## config.mk

```make
export PLATFORM = asap7
export DESIGN_NAME = unified_mem_arbiter_flat
export DESIGN_NICKNAME = d
export VERILOG_FILES = /design/src/rtl/mem_arb_pkg.sv /design/src/rtl/mem_arb_if.sv /design/src/rtl/mem_arb_starve_cnt.sv /design/src/rtl/unified_mem_arbiter.sv /design/src/flat_wrapper.sv
export SDC_FILE = /design/constraint.sdc
export NUM_CORES = 1
export LEC_CHECK = 0
export ABC_AREA = 0
export ABC_CLOCK_PERIOD_IN_PS = 240
export BUFFER_PORTS_ARGS = -buffer_cell BUFx2_ASAP7_75t_R
export CAP_MARGIN = 20
export CORE_MARGIN = 1.5
export CORE_UTILIZATION = 35
export CORNER = TC
export DETAILED_ROUTE_END_ITERATION = 8
export PLACE_DENSITY = 0.62
export SLEW_MARGIN = 20
export SYNTH_ARGS = -nofsm -noshare
export SYNTH_HDL_FRONTEND = slang
export SYNTH_SLANG_ARGS = --single-unit
```

## constraint.sdc

```tcl
# times in ps, capacitances in fF
create_clock -name clk -period 240 [get_ports clk]
set_clock_uncertainty 5 [all_clocks]
set_input_delay 24 -clock clk [delete_from_list [all_inputs] [get_ports clk]]
set_output_delay 24 -clock clk [all_outputs]
set_load 2 [all_outputs]
```

## src/rtl/mem_arb_pkg.sv

```systemverilog
// rtl/mem_arb_pkg.sv - shared types and constants for the unified memory arbiter
package mem_arb_pkg;

  typedef enum logic [1:0] {
    IDLE  = 2'd0,
    GNT_I = 2'd1,
    GNT_D = 2'd2,
    RESP  = 2'd3
  } arb_state_e;

  localparam logic WE_RE_READ  = 1'b0;
  localparam logic WE_RE_WRITE = 1'b1;

  localparam logic PORT_I = 1'b0;
  localparam logic PORT_D = 1'b1;

  localparam int STARVE_W = 4;

endpackage

```

## src/rtl/mem_arb_if.sv

```systemverilog
// rtl/mem_arb_if.sv - core-side request port and memory-side bus interfaces
interface mem_arb_if #(
  parameter int ADDR_W = 8,
  parameter int DATA_W = 32
);
  logic              request;
  logic              we_re;
  logic [3:0]        mask;
  logic [ADDR_W-1:0] address;
  logic [DATA_W-1:0] data_in;
  logic              valid;
  logic [DATA_W-1:0] data_out;

  modport master (output request, we_re, mask, address, data_in, input valid, data_out);
  modport slave  (input request, we_re, mask, address, data_in, output valid, data_out);
endinterface

interface mem_bus_if #(
  parameter int ADDR_W = 8,
  parameter int DATA_W = 32
);
  logic              request;
  logic              we_re;
  logic [3:0]        mask;
  logic              load;
  logic [ADDR_W-1:0] address;
  logic [DATA_W-1:0] data_in;
  logic              valid;
  logic [DATA_W-1:0] data_out;

  modport master (output request, we_re, mask, load, address, data_in, input valid, data_out);
  modport slave  (input request, we_re, mask, load, address, data_in, output valid, data_out);
endinterface

```

## src/rtl/mem_arb_starve_cnt.sv

```systemverilog
// rtl/mem_arb_starve_cnt.sv - saturating count of data grants taken while fetch waits
module mem_arb_starve_cnt
  import mem_arb_pkg::*;
#(
  parameter int STARVE_LIMIT = 4
) (
  input  logic clk,
  input  logic rst,
  input  logic inc_i,
  input  logic clr_i,
  output logic at_limit_o
);

  localparam logic [STARVE_W-1:0] LIMIT = STARVE_W'(STARVE_LIMIT);

  logic [STARVE_W-1:0] count_q;

  assign at_limit_o = (count_q == LIMIT);

  always_ff @(posedge clk) begin
    if (rst) begin
      count_q <= '0;
    end else if (clr_i) begin
      count_q <= '0;
    end else if (inc_i && !at_limit_o) begin
      count_q <= count_q + STARVE_W'(1);
    end
  end

endmodule

```

## src/rtl/unified_mem_arbiter.sv

```systemverilog
// rtl/unified_mem_arbiter.sv - fixed-priority fetch/data arbiter for one single-ported memory
module unified_mem_arbiter
  import mem_arb_pkg::*;
#(
  parameter int ADDR_W       = 8,
  parameter int DATA_W       = 32,
  parameter int STARVE_LIMIT = 4
) (
  input  logic      clk,
  input  logic      rst,
  mem_arb_if.slave  i_port,
  mem_arb_if.slave  d_port,
  input  logic      d_load,
  mem_bus_if.master mem
);

  arb_state_e        state_q;
  logic              req_q;
  logic              we_re_q;
  logic [3:0]        mask_q;
  logic              load_q;
  logic [ADDR_W-1:0] addr_q;
  logic [DATA_W-1:0] wdata_q;
  logic              i_valid_q;
  logic              d_valid_q;
  logic [DATA_W-1:0] i_rdata_q;
  logic [DATA_W-1:0] d_rdata_q;

  logic at_limit;
  logic pick_d;
  logic pick_i;

  // Data wins unless fetch has waited out STARVE_LIMIT data grants.
  assign pick_d = (state_q == IDLE) && d_port.request && !(i_port.request && at_limit);
  assign pick_i = (state_q == IDLE) && !pick_d && i_port.request;

  mem_arb_starve_cnt #(
    .STARVE_LIMIT(STARVE_LIMIT)
  ) u_starve (
    .clk       (clk),
    .rst       (rst),
    .inc_i     (pick_d && i_port.request),
    .clr_i     (pick_i || (pick_d && !i_port.request)),
    .at_limit_o(at_limit)
  );

  always_ff @(posedge clk) begin
    if (rst) begin
      state_q   <= IDLE;
      req_q     <= 1'b0;
      we_re_q   <= WE_RE_READ;
      mask_q    <= '0;
      load_q    <= 1'b0;
      addr_q    <= '0;
      wdata_q   <= '0;
      i_valid_q <= 1'b0;
      d_valid_q <= 1'b0;
      i_rdata_q <= '0;
      d_rdata_q <= '0;
    end else begin
      case (state_q)
        IDLE: begin
          if (pick_d) begin
            state_q <= GNT_D;
            req_q   <= 1'b1;
            we_re_q <= d_port.we_re;
            mask_q  <= d_port.mask;
            load_q  <= d_load;
            addr_q  <= d_port.address;
            wdata_q <= d_port.data_in;
          end else if (pick_i) begin
            state_q <= GNT_I;
            req_q   <= 1'b1;
            we_re_q <= i_port.we_re;
            mask_q  <= i_port.mask;
            load_q  <= 1'b0;
            addr_q  <= i_port.address;
            wdata_q <= i_port.data_in;
          end
        end
        GNT_I, GNT_D: begin
          if (mem.valid) begin
            state_q <= RESP;
            req_q   <= 1'b0;
            if (state_q == GNT_I) begin
              i_valid_q <= 1'b1;
              i_rdata_q <= mem.data_out;
            end else begin
              d_valid_q <= 1'b1;
              d_rdata_q <= mem.data_out;
            end
          end
        end
        default: begin
          state_q   <= IDLE;
          i_valid_q <= 1'b0;
          d_valid_q <= 1'b0;
        end
      endcase
    end
  end

  assign mem.request    = req_q;
  assign mem.we_re      = we_re_q;
  assign mem.mask       = mask_q;
  assign mem.load       = load_q;
  assign mem.address    = addr_q;
  assign mem.data_in    = wdata_q;
  assign i_port.valid    = i_valid_q;
  assign i_port.data_out = i_rdata_q;
  assign d_port.valid    = d_valid_q;
  assign d_port.data_out = d_rdata_q;

endmodule

```

## src/flat_wrapper.sv

```systemverilog
// flat-port wrapper written by rule: the top's interface ports become plain ports
module unified_mem_arbiter_flat import mem_arb_pkg::*;
#(
  parameter int ADDR_W       = 8,
  parameter int DATA_W       = 32,
  parameter int STARVE_LIMIT = 4
)
  (clk, rst, d_load, i_port_request, i_port_we_re, i_port_mask, i_port_address, i_port_data_in, i_port_valid, i_port_data_out, d_port_request, d_port_we_re, d_port_mask, d_port_address, d_port_data_in, d_port_valid, d_port_data_out, mem_request, mem_we_re, mem_mask, mem_load, mem_address, mem_data_in, mem_valid, mem_data_out);
  mem_arb_if #(.ADDR_W(ADDR_W), .DATA_W(DATA_W)) i_port_i ();
  mem_arb_if #(.ADDR_W(ADDR_W), .DATA_W(DATA_W)) d_port_i ();
  mem_bus_if #(.ADDR_W(ADDR_W), .DATA_W(DATA_W)) mem_i ();
  input  logic clk;
  input  logic rst;
  input  logic d_load;
  input wire logic [$bits(i_port_i.request)-1:0] i_port_request;
  input wire logic [$bits(i_port_i.we_re)-1:0] i_port_we_re;
  input wire logic [$bits(i_port_i.mask)-1:0] i_port_mask;
  input wire logic [$bits(i_port_i.address)-1:0] i_port_address;
  input wire logic [$bits(i_port_i.data_in)-1:0] i_port_data_in;
  output wire logic [$bits(i_port_i.valid)-1:0] i_port_valid;
  output wire logic [$bits(i_port_i.data_out)-1:0] i_port_data_out;
  input wire logic [$bits(d_port_i.request)-1:0] d_port_request;
  input wire logic [$bits(d_port_i.we_re)-1:0] d_port_we_re;
  input wire logic [$bits(d_port_i.mask)-1:0] d_port_mask;
  input wire logic [$bits(d_port_i.address)-1:0] d_port_address;
  input wire logic [$bits(d_port_i.data_in)-1:0] d_port_data_in;
  output wire logic [$bits(d_port_i.valid)-1:0] d_port_valid;
  output wire logic [$bits(d_port_i.data_out)-1:0] d_port_data_out;
  output wire logic [$bits(mem_i.request)-1:0] mem_request;
  output wire logic [$bits(mem_i.we_re)-1:0] mem_we_re;
  output wire logic [$bits(mem_i.mask)-1:0] mem_mask;
  output wire logic [$bits(mem_i.load)-1:0] mem_load;
  output wire logic [$bits(mem_i.address)-1:0] mem_address;
  output wire logic [$bits(mem_i.data_in)-1:0] mem_data_in;
  input wire logic [$bits(mem_i.valid)-1:0] mem_valid;
  input wire logic [$bits(mem_i.data_out)-1:0] mem_data_out;
  assign i_port_i.request = i_port_request;
  assign i_port_i.we_re = i_port_we_re;
  assign i_port_i.mask = i_port_mask;
  assign i_port_i.address = i_port_address;
  assign i_port_i.data_in = i_port_data_in;
  assign i_port_valid = i_port_i.valid;
  assign i_port_data_out = i_port_i.data_out;
  assign d_port_i.request = d_port_request;
  assign d_port_i.we_re = d_port_we_re;
  assign d_port_i.mask = d_port_mask;
  assign d_port_i.address = d_port_address;
  assign d_port_i.data_in = d_port_data_in;
  assign d_port_valid = d_port_i.valid;
  assign d_port_data_out = d_port_i.data_out;
  assign mem_request = mem_i.request;
  assign mem_we_re = mem_i.we_re;
  assign mem_mask = mem_i.mask;
  assign mem_load = mem_i.load;
  assign mem_address = mem_i.address;
  assign mem_data_in = mem_i.data_in;
  assign mem_i.valid = mem_valid;
  assign mem_i.data_out = mem_data_out;
  unified_mem_arbiter #(.ADDR_W(ADDR_W), .DATA_W(DATA_W), .STARVE_LIMIT(STARVE_LIMIT)) u_core (.clk(clk), .rst(rst), .i_port(i_port_i), .d_port(d_port_i), .d_load(d_load), .mem(mem_i));
endmodule
```

==> flow_summary.json, run 1 <==
{
  "ir_drop_mv": 5.91,
  "fmax_mhz": 3940,
  "ys_ff_latch": 119,
  "syn_inst": 647,
  "min_period_over_period_pct": 106,
  "fin_setup_tns_ps": -647,
  "drive_gt1_share_pct": 64.4,
  "m4_length_um": 380,
  "final_util_pct": 58.5,
  "vias": 7968,
  "p_leak_nw": 129,
  "tightest_slew_ps": 109,
  "outcome": "finished with violations",
  "wl_m2_um": 955,
  "arrival_ps": 317,
  "finalWeightedCongestion": 0.555,
  "crit_buf_inv": 4,
  "grt_pass1_wl_um": 3610,
  "critPathKind": "flip-flop to flip-flop",
  "cpLargestDelayFamily": "buffers and inverters",
  "htree_levels": 4,
  "clk_path_buf_depth": 2,
  "drv_slew": 0,
  "nets": 1302,
  "cts_sinks": 119,
  "ys_warn_count": 1,
  "layout_setup_ws_ps": -13.8,
  "first_pass_iters": 4,
  "route.detailed.drc": 0,
  "grt_overflow": 0,
  "area_delta_synth_final_pct": 64.3,
  "yosysSeqAreaShare_pct": 43.7,
  "cp_max_fo": 5,
  "cts_tree": "done",
  "top_layer_used": "M5",
  "rows": 55,
  "nFillCells": 1054,
  "slew_headroom_pct": 66.0,
  "synth_area_um2": 79.3,
  "cp_cell_sequence": "BUFx6f > INVx4 > OR3x2 > BUFx6f > BUFx12f > NAND2x1 > OA211x2",
  "endpoint_kind": "flip-flop",
  "clkTransAtPathRegs_ps": 15,
  "placed_area_um2": 99.2,
  "required_ps": 303,
  "powerDensity_nw_per_um2": 15600,
  "placeableCoreArea_um2": 223,
  "cts_buffers": 17,
  "die_h_um": 18.1,
  "wl_um": 2560,
  "wl_per_cell_um": 1.97,
  "finalSetupViolCount": 104,
  "diodes": 0,
  "period_minus_slack_ps": 254,
  "syn_nets": 775,
  "die_w_um": 18.1,
  "hp-class": "input pin to flip-flop",
  "postRouteAntennaNets": 0,
  "m3_length_um": 1130,
  "design_area_um2": 130,
  "drv_cap": 0,
  "start_kind": "flip-flop",
  "ios": 241,
  "rsz0062_at_grt": "true",
  "routed_via_density": 6.14,
  "dieArea_um2": 326,
  "initial_core_util_pct": 35.6,
  "insertion_delay_ps": 83,
  "violations": "setup timing",
  "crit_path_frequent_cell": "BUFx6f",
  "numPortBuffers": 240,
  "gr-usage-all-layers_pct": 8.52,
  "yosysUniqueCellTypes": 24,
  "drt-initial-drc-count": 124,
  "max_stage_delay_ps": 65,
  "grt_max_degree": 78,
  "final-hold-violation-count": 0,
  "dpl.hpwl_um": 1560,
  "cts-root-buf": "BUFx4",
  "grt_pass1_vias": 7221,
  "syn_area_per_cell_um2": 0.123,
  "crit_slowest_cell": "DFFHQNx1"
}
-- Yosys cell counts --
cell / number / share of area [%]
NAND3x1: 2 / 0.40
NOR2x1: 3 / 0.33
OA21x2: 57 / 7.3
AND2x2: 3 / 0.33
DFFHQNx1: 119 / 44
INVx1: 119 / 6.6
OA211x2: 66 / 9.7
AND3x1: 31 / 3.4
BUFx4f: 2 / 0.29
AND3x2: 19 / 2.4
NAND2x1: 66 / 7.3
AND4x1: 2 / 0.26
AO31x2: 1 / 0.29
BUFx2: 37 / 3.4
AOI21x1: 1 / 0.15
INVx2: 1 / 0.074
OR3x1: 94 / 10
OA31x2: 1 / 0.28
BUFx3: 8 / 0.88
AO21x1: 1 / 0.11
OAI21x1: 4 / 0.59
AND5x1: 1 / 0.15
BUFx6f: 8 / 1.5
AO32x1: 1 / 0.15
-- layout make-up --
class,count,area [um^2],area share [%]
clock buffer,22,4.49,3.44
sequential,119,34.7,26.6
multi-input combinational,353,35.6,27.3
timing repair buffer,563,45.7,35.0
inverter,120,5.32,4.08
clock inverter,10,1.37,1.05
tap,110,3.21,2.46
-- metal layers --
| metal | GRT usage [%] | vias up |
|---|---|---|
| M1 | - | 3186 |
| M2 | 18.8 | 4053 |
| M3 | 15.3 | 628 |
| M7 | 0 | - |
| M6 | 0 | 0 |
| M5 | 2.20 | 0 |
| M4 | 5.70 | 101 |
-- worst register-to-register path, stage by stage (launching register included) --
cell and delay [ps]:
DFFHQNx1 65, BUFx6f 26, INVx4 7, OR3x2 45, BUFx6f 29, BUFx12f 21
NAND2x1 14, OA211x2 27
-- report_power, final --
part           internal (W)  switching [W]  leakage [nW]  total [W]
Clock              0.000411       0.000280          7.89   0.000691
Sequential         0.000691      0.0000331          26.7   0.000724
Combinational      0.000346       0.000273          94.0   0.000619
-- sequential cells by signal, indices dropped and copies added (netlist names) --
| signal | count |
|---|---|
| u_core.mem.load | 1 |
| u_core.d_port.data_out | 32 |
| u_core.u_starve.count_q | 4 |
| u_core.mem.mask | 4 |
| u_core.i_port.valid | 1 |
| u_core.mem.data_in | 32 |
| u_core.state_q | 2 |
| u_core.mem.request | 1 |
| u_core.mem.we_re | 1 |
| u_core.i_port.data_out | 32 |
| u_core.d_port.valid | 1 |
| u_core.mem.address | 8 |
-- layout by cell type (no fill, tap or decap), types with 18 or more instances in the layout --
cell	n
INVx1	117
OR3x1	92
OA21x2	57
OA211x2	66
AND3x1	31
BUFx2	506
NAND2x1	49
AND3x2	19
BUFx6f	18
BUFx3	23
BUFx10	20
DFFHQNx1	119
-- final timing paths --
check / start / to / slack, ps / depth (start not counted)
max: u_core.state_q[0]$_SDFFE_PP0P_ / u_core.d_port.data_out[19]$_SDFFE_PP0P_ / -14 / 7
min: rst / u_core.i_port.valid$_SDFFE_PP0P_ / 2 / 5
max reg2reg: u_core.state_q[0]$_SDFFE_PP0P_ / u_core.d_port.data_out[19]$_SDFFE_PP0P_ / -14 / 7
min reg2reg: u_core.i_port.valid$_SDFFE_PP0P_ / u_core.i_port.valid$_SDFFE_PP0P_ / 64 / 2
-- cell families after synthesis --
group                  Yosys count  synth area share [%]
AND/OR/NAND/NOR                221                  25.0
buffers and inverters          175                  12.7
AO/OA/AOI/OAI                  132                  18.6
flip-flops                     119                  43.7
-- timing repair --
item,CTS,global route
setup buffers,3,11
endpoints found under the hold margin,114,43
endpoints found under the setup margin,88,108
gates resized for setup,14,50
cloned,2,13
pin swaps,29,26
hold buffers,204,60
-- metrics by stage --
step | total power (W) | setup WS [ps] | std cells | hold WS, ps
2_1_floorplan | 0.00108 | -3.20 | 647 | 35.5
3_3_place_gp | 0.00122 | -13.0 | 973 | 56.3
3_5_place_dp | 0.00122 | -17.4 | 973 | 56.4
4_1_cts | 0.00197 | -6.70 | 1214 | -23.2
6_report | 0.00203 | -13.8 | 1297 | 2.02
5_1_grt | 0.00209 | -18.1 | 1297 | 0.108
No activity file was read; power rests on OpenSTA's default activity.
==> run 2: changes to the inputs <==
- SETUP_SLACK_MARGIN: unset -> 50.0
==> run 2 against run 1 <==
  * The run still ends with setup timing unresolved
  * Utilization rose by 5.2 points
  * Non-clock buffer count rose by 114
  * Final area rose by 8.9%
  * Sequential share of layout area fell by 2.2 points
==> flow_summary.json, run 2 (synthesis gave the netlist of run 1 again) <==
{
  "required_ps": 303,
  "final_common_cell": "BUFx2",
  "clkTransAtPathRegs_ps": 16,
  "fmax_mhz": 3960,
  "cts_tree": "done",
  "area_delta_synth_final_pct": 78.9,
  "hp-class": "input pin to flip-flop",
  "dp.cells": 975,
  "tightest_slew_ps": 134,
  "fin_cells": 1412,
  "power_frac_clock_pct": 30.4,
  "nets": 1417,
  "dieArea_um2": 326,
  "clk_path_buf_depth": 2,
  "drv_slew": 0,
  "seq_power_share_pct": 34.0,
  "gr-usage-all-layers_pct": 9.29,
  "dpl.hpwl_um": 1540,
  "grt_pass1_vias": 7753,
  "die_w_um": 18.1,
  "layout_setup_ws_ps": -12.7,
  "cp_max_fo": 12,
  "p_sw_w": 0.000623,
  "powerDensity_nw_per_um2": 14900,
  "finalSetupViolCount": 80,
  "grt_max_degree": 78,
  "grt_overflow": 0,
  "wl_um": 2880,
  "postRouteAntennaNets": 0,
  "grt_pass1_wl_um": 3900,
  "critPathKind": "flip-flop to flip-flop",
  "p_leak_nw": 153,
  "arrival_ps": 316,
  "placeableCoreArea_um2": 223,
  "multi_input_area_um2": 35.5,
  "fin_setup_tns_ps": -512,
  "cts-root-buf": "BUFx4",
  "ios": 241,
  "cts_sinks": 119,
  "routed_via_density": 6.27,
  "htree_levels": 4,
  "first_pass_iters": 3,
  "final_cell_mix": "BUFx2, BUFx3, DFFHQNx1",
  "start_kind": "flip-flop",
  "period_minus_slack_ps": 253,
  "rows": 55,
  "insertion_delay_ps": 83,
  "final-hold-violation-count": 0,
  "nFillCells": 965,
  "drt-initial-drc-count": 171,
  "rsz0062_at_grt": "true",
  "finalWeightedCongestion": 0.547,
  "slew_headroom_pct": 58.2,
  "wl_m2_um": 1010,
  "cts_buffers": 17,
  "endpoint_kind": "flip-flop",
  "route.detailed.drc": 0,
  "initial_core_util_pct": 35.6,
  "m3_length_um": 1350,
  "drive_gt1_share_pct": 67.1,
  "internal-power_w": 0.00149,
  "m4_length_um": 422,
  "regArea_um2": 34.7,
  "diodes": 0,
  "min_period_over_period_pct": 105,
  "vias": 8851,
  "violations": "setup timing",
  "die_h_um": 18.1,
  "wl_per_cell_um": 2.04,
  "outcome": "finished with violations",
  "ir_drop_mv": 5.64,
  "numPortBuffers": 240,
  "power_frac_comb_pct": 35.7,
  "swShare_pct": 29.5,
  "drv_cap": 0
}
[run 2: cell count changes in the layout (fill, tap and decap cells not counted), sizes merged]
cell,change
CKINVDC,-1
INV,+2
BUF,+113
OR3,+1
[run 2: repair_timing]
| action | in CTS | in global routing |
|---|---|---|
| gates resized for setup | 148 | 31 |
| pin swaps | 56 | 41 |
| setup buffers | 77 | 38 |
| endpoints found under the setup margin | 230 | 232 |
| hold endpoints to repair | 114 | 49 |
| gates cloned | 8 | 9 |
| hold buffers | 219 | 54 |
[run 2: layer usage]
metal / share of wire [%] / GRT usage (%) / vias up
M3: 47 / 17.3 / 739
M4: 15 / 5.77 / 105
M1: - / - / 3418
M6: 0 / 0 / 0
M5: 3.3 / 2.51 / 0
M2: 35 / 20.1 / 4589
M7: 0 / 0 / -
[run 2: area by class of cell]
cell class                 instances  share of cell area, %
timing repair buffer             677                   40.9
multi-input combinational        354                   25.0
sequential                       119                   24.5
inverter                         120                   3.74
clock buffer                      21                   2.73
tap                              110                   2.26
clock inverter                    11                  0.914
[run 2: per-stage QoR]
stage	power [W]	setup WS, ps	util, %	hold slack, ps	cell area [um^2]
3_3_place_gp	0.00122	-8.84	44.7	56.1	99.6
4_1_cts	0.00202	-6.74	59.1	-22.4	132
5_1_grt	0.00216	-17.3	63.7	0.158	142
3_5_place_dp	0.00122	-12.4	44.7	56.3	99.6
2_1_floorplan	0.00109	-3.13	-	35.5	81.0
6_report	0.00211	-12.7	63.7	4.11	142
[run 2: path summary, 6_finish.rpt]
path / endpoint / slack [ps] / cells past startpoint / from
worst max-delay path: u_core.d_port.data_out[14]$_SDFFE_PP0P_ / -13 / 6 / u_core.state_q[0]$_SDFFE_PP0P_
worst max register to register: u_core.d_port.data_out[14]$_SDFFE_PP0P_ / -13 / 6 / u_core.state_q[0]$_SDFFE_PP0P_
worst min-delay path: u_core.d_port.data_out[27]$_SDFFE_PP0P_ / 4 / 4 / mem_data_out[27]
worst min register to register: u_core.i_port.valid$_SDFFE_PP0P_ / 65 / 2 / u_core.i_port.valid$_SDFFE_PP0P_
[run 2: worst max-delay path, stage by stage, from the launching register on]
cell      delay [ps]
DFFHQNx1          62
BUFx3             27
INVx2              8
OR3x2             45
BUFx24            34
NAND2x1           16
OA211x2           28
[run 2: power by group through the flow]
stage                     clock, W  sequential (W)  combinational, W
after floorplan                  0        0.000736          0.000359
after global placement           0        0.000739          0.000484
after detailed placement         0        0.000739          0.000484
after CTS                 0.000642        0.000717          0.000664
after global routing      0.000664        0.000719          0.000781
final                     0.000642        0.000717          0.000753
==> run 3: changes to the inputs <==
- CELL_PAD_IN_SITES_DETAIL_PLACEMENT: unset -> 0
- CELL_PAD_IN_SITES_GLOBAL_PLACEMENT: unset -> 1
- CORE_UTILIZATION: 35 -> 34
- PLACE_DENSITY: 0.62 -> 0.77
==> run 3 against run 2 <==
  * The flow still finishes with violations (setup timing)
  * Register-to-register slack worse by 2 ps
  * Utilization down 3.0 points
  * Critical path depth unchanged
  * Routed wire length down 3.9%
  * Count of clock-buffer cells in the layout up 1
  * Sequential power about the same
  * Via count down 3.9%
  * Die area up 2.4%
  * Global-route usage down 0.062 points
  * Non-clock buffer count down 18
  * Final area down 1.6%
  * Power up 4.3%
==> flow_summary.json, run 3 (synthesis gave the netlist of run 1 again) <==
{
  "finalSetupViolCount": 108,
  "numPortBuffers": 240,
  "cp_max_fo": 16,
  "endpoint_kind": "flip-flop",
  "powerDensity_nw_per_um2": 15800,
  "dp_slack_ps": -15.9,
  "rows": 56,
  "start_kind": "flip-flop",
  "routed_via_density": 6.10,
  "vias": 8504,
  "grt_pass1_wl_um": 4030,
  "ios": 241,
  "period_minus_slack_ps": 254,
  "area_delta_synth_final_pct": 76.0,
  "clkTransAtPathRegs_ps": 16,
  "use_m3_pct": 17.4,
  "drive_gt1_share_pct": 66.3,
  "gr-usage-all-layers_pct": 9.23,
  "postRouteAntennaNets": 0,
  "top_usage_layer": "M2",
  "grt_max_degree": 72,
  "cts_buffers": 17,
  "initial_core_util_pct": 34.5,
  "grtUsagem2_pct": 19.3,
  "cts_sinks": 119,
  "dpl.hpwl_um": 1580,
  "hp-class": "input pin to flip-flop",
  "outcome": "finished with violations",
  "final_util_pct": 60.6,
  "ir_drop_mv": 6.25,
  "final-hold-violation-count": 0,
  "arrival_ps": 318,
  "fin_setup_tns_ps": -1003,
  "finalWeightedCongestion": 0.551,
  "grt_use_m4_pct": 6.03,
  "placed_area_um2": 99.3,
  "placeableCoreArea_um2": 230,
  "insertion_delay_ps": 83,
  "route.detailed.drc": 0,
  "tightest_slew_ps": 123,
  "layout_setup_ws_ps": -14.2,
  "final_cell_mix": "BUFx2, BUFx3, DFFHQNx1",
  "grt_pass1_vias": 7777,
  "first_pass_iters": 4,
  "required_ps": 304,
  "nFillCells": 1049,
  "cts_tree": "done",
  "drt-initial-drc-count": 160,
  "htree_levels": 4,
  "die_h_um": 18.3,
  "diodes": 0,
  "dieArea_um2": 334,
  "die_w_um": 18.3,
  "rsz0062_at_grt": "true",
  "critPathKind": "flip-flop to flip-flop",
  "p_leak_nw": 148,
  "fmax_mhz": 3930,
  "wl_per_cell_um": 1.98,
  "regArea_um2": 34.7,
  "clk_path_buf_depth": 2,
  "nets": 1398,
  "wl_um": 2770,
  "cts-root-buf": "BUFx4",
  "slew_headroom_pct": 61.5,
  "violations": "setup timing",
  "multi_input_area_um2": 35.0,
  "grt_overflow": 0,
  "drv_cap": 0,
  "drv_slew": 0,
  "design_area_um2": 140,
  "final_common_cell": "BUFx2",
  "min_period_over_period_pct": 106
}
run 3: worst paths after layout:
path                                         start                                       to  slack [ps]  cells after the start
setup / recovery    u_core.state_q[0]$_SDFFE_PP0P_  u_core.d_port.data_out[17]$_SDFFE_PP0P_         -14                      6
hold / removal                    mem_data_out[20]  u_core.i_port.data_out[20]$_SDFFE_PP0P_           4                      4
setup reg to reg    u_core.state_q[0]$_SDFFE_PP0P_  u_core.d_port.data_out[17]$_SDFFE_PP0P_         -14                      6
hold reg to reg   u_core.d_port.valid$_SDFFE_PP0P_         u_core.d_port.valid$_SDFFE_PP0P_          64                      2
run 3: cell type report:
class / count / area share (%)
inverters: 120 / 3.80
clock buffers: 22 / 3.72
repair buffers: 659 / 39.1
flip-flops and latches: 119 / 24.9
well taps: 112 / 2.34
clock inverters: 10 / 1.08
multi-input cells: 353 / 25.1
run 3: metal layers:
metal | routed length (um) | share of wire, %
M2 | 1000 | 36
M3 | 1290 | 46
M4 | 370 | 13
M5 | 106 | 3.8
M6 | 0 | 0
M7 | 0 | 0
run 3: critical path: stages (launching register included):
cell      delay (ps)
DFFHQNx1          71
BUFx6f            27
INVx3              6
OR3x2             51
BUFx12f           31
NAND2x1           14
OA211x2           28
run 3: stage by stage:
step	total power, W	hold WS (ps)	std cells
6_report	0.00220	4.48	1395
5_1_grt	0.00226	-0.0317	1395
4_1_cts	0.00215	-24.0	1306
3_5_place_dp	0.00122	56.4	977
3_3_place_gp	0.00122	56.3	977
2_1_floorplan	0.00109	35.5	647
run 3: timing repair:
action,CTS,global route
cloned,8,3
setup endpoints to repair,230,232
pin swaps,27,27
hold endpoints to repair,114,48
hold buffers,218,57
setup buffers,71,29
gates resized for setup,155,12
run 3: report_power, final:
| part | total [W] | switching [W] | internal [W] | leakage, nW |
|---|---|---|---|---|
| registers | 0.000718 | 0.0000277 | 0.000690 | 26.7 |
| logic | 0.000700 | 0.000294 | 0.000405 | 111 |
| clock network | 0.000786 | 0.000298 | 0.000488 | 9.35 |
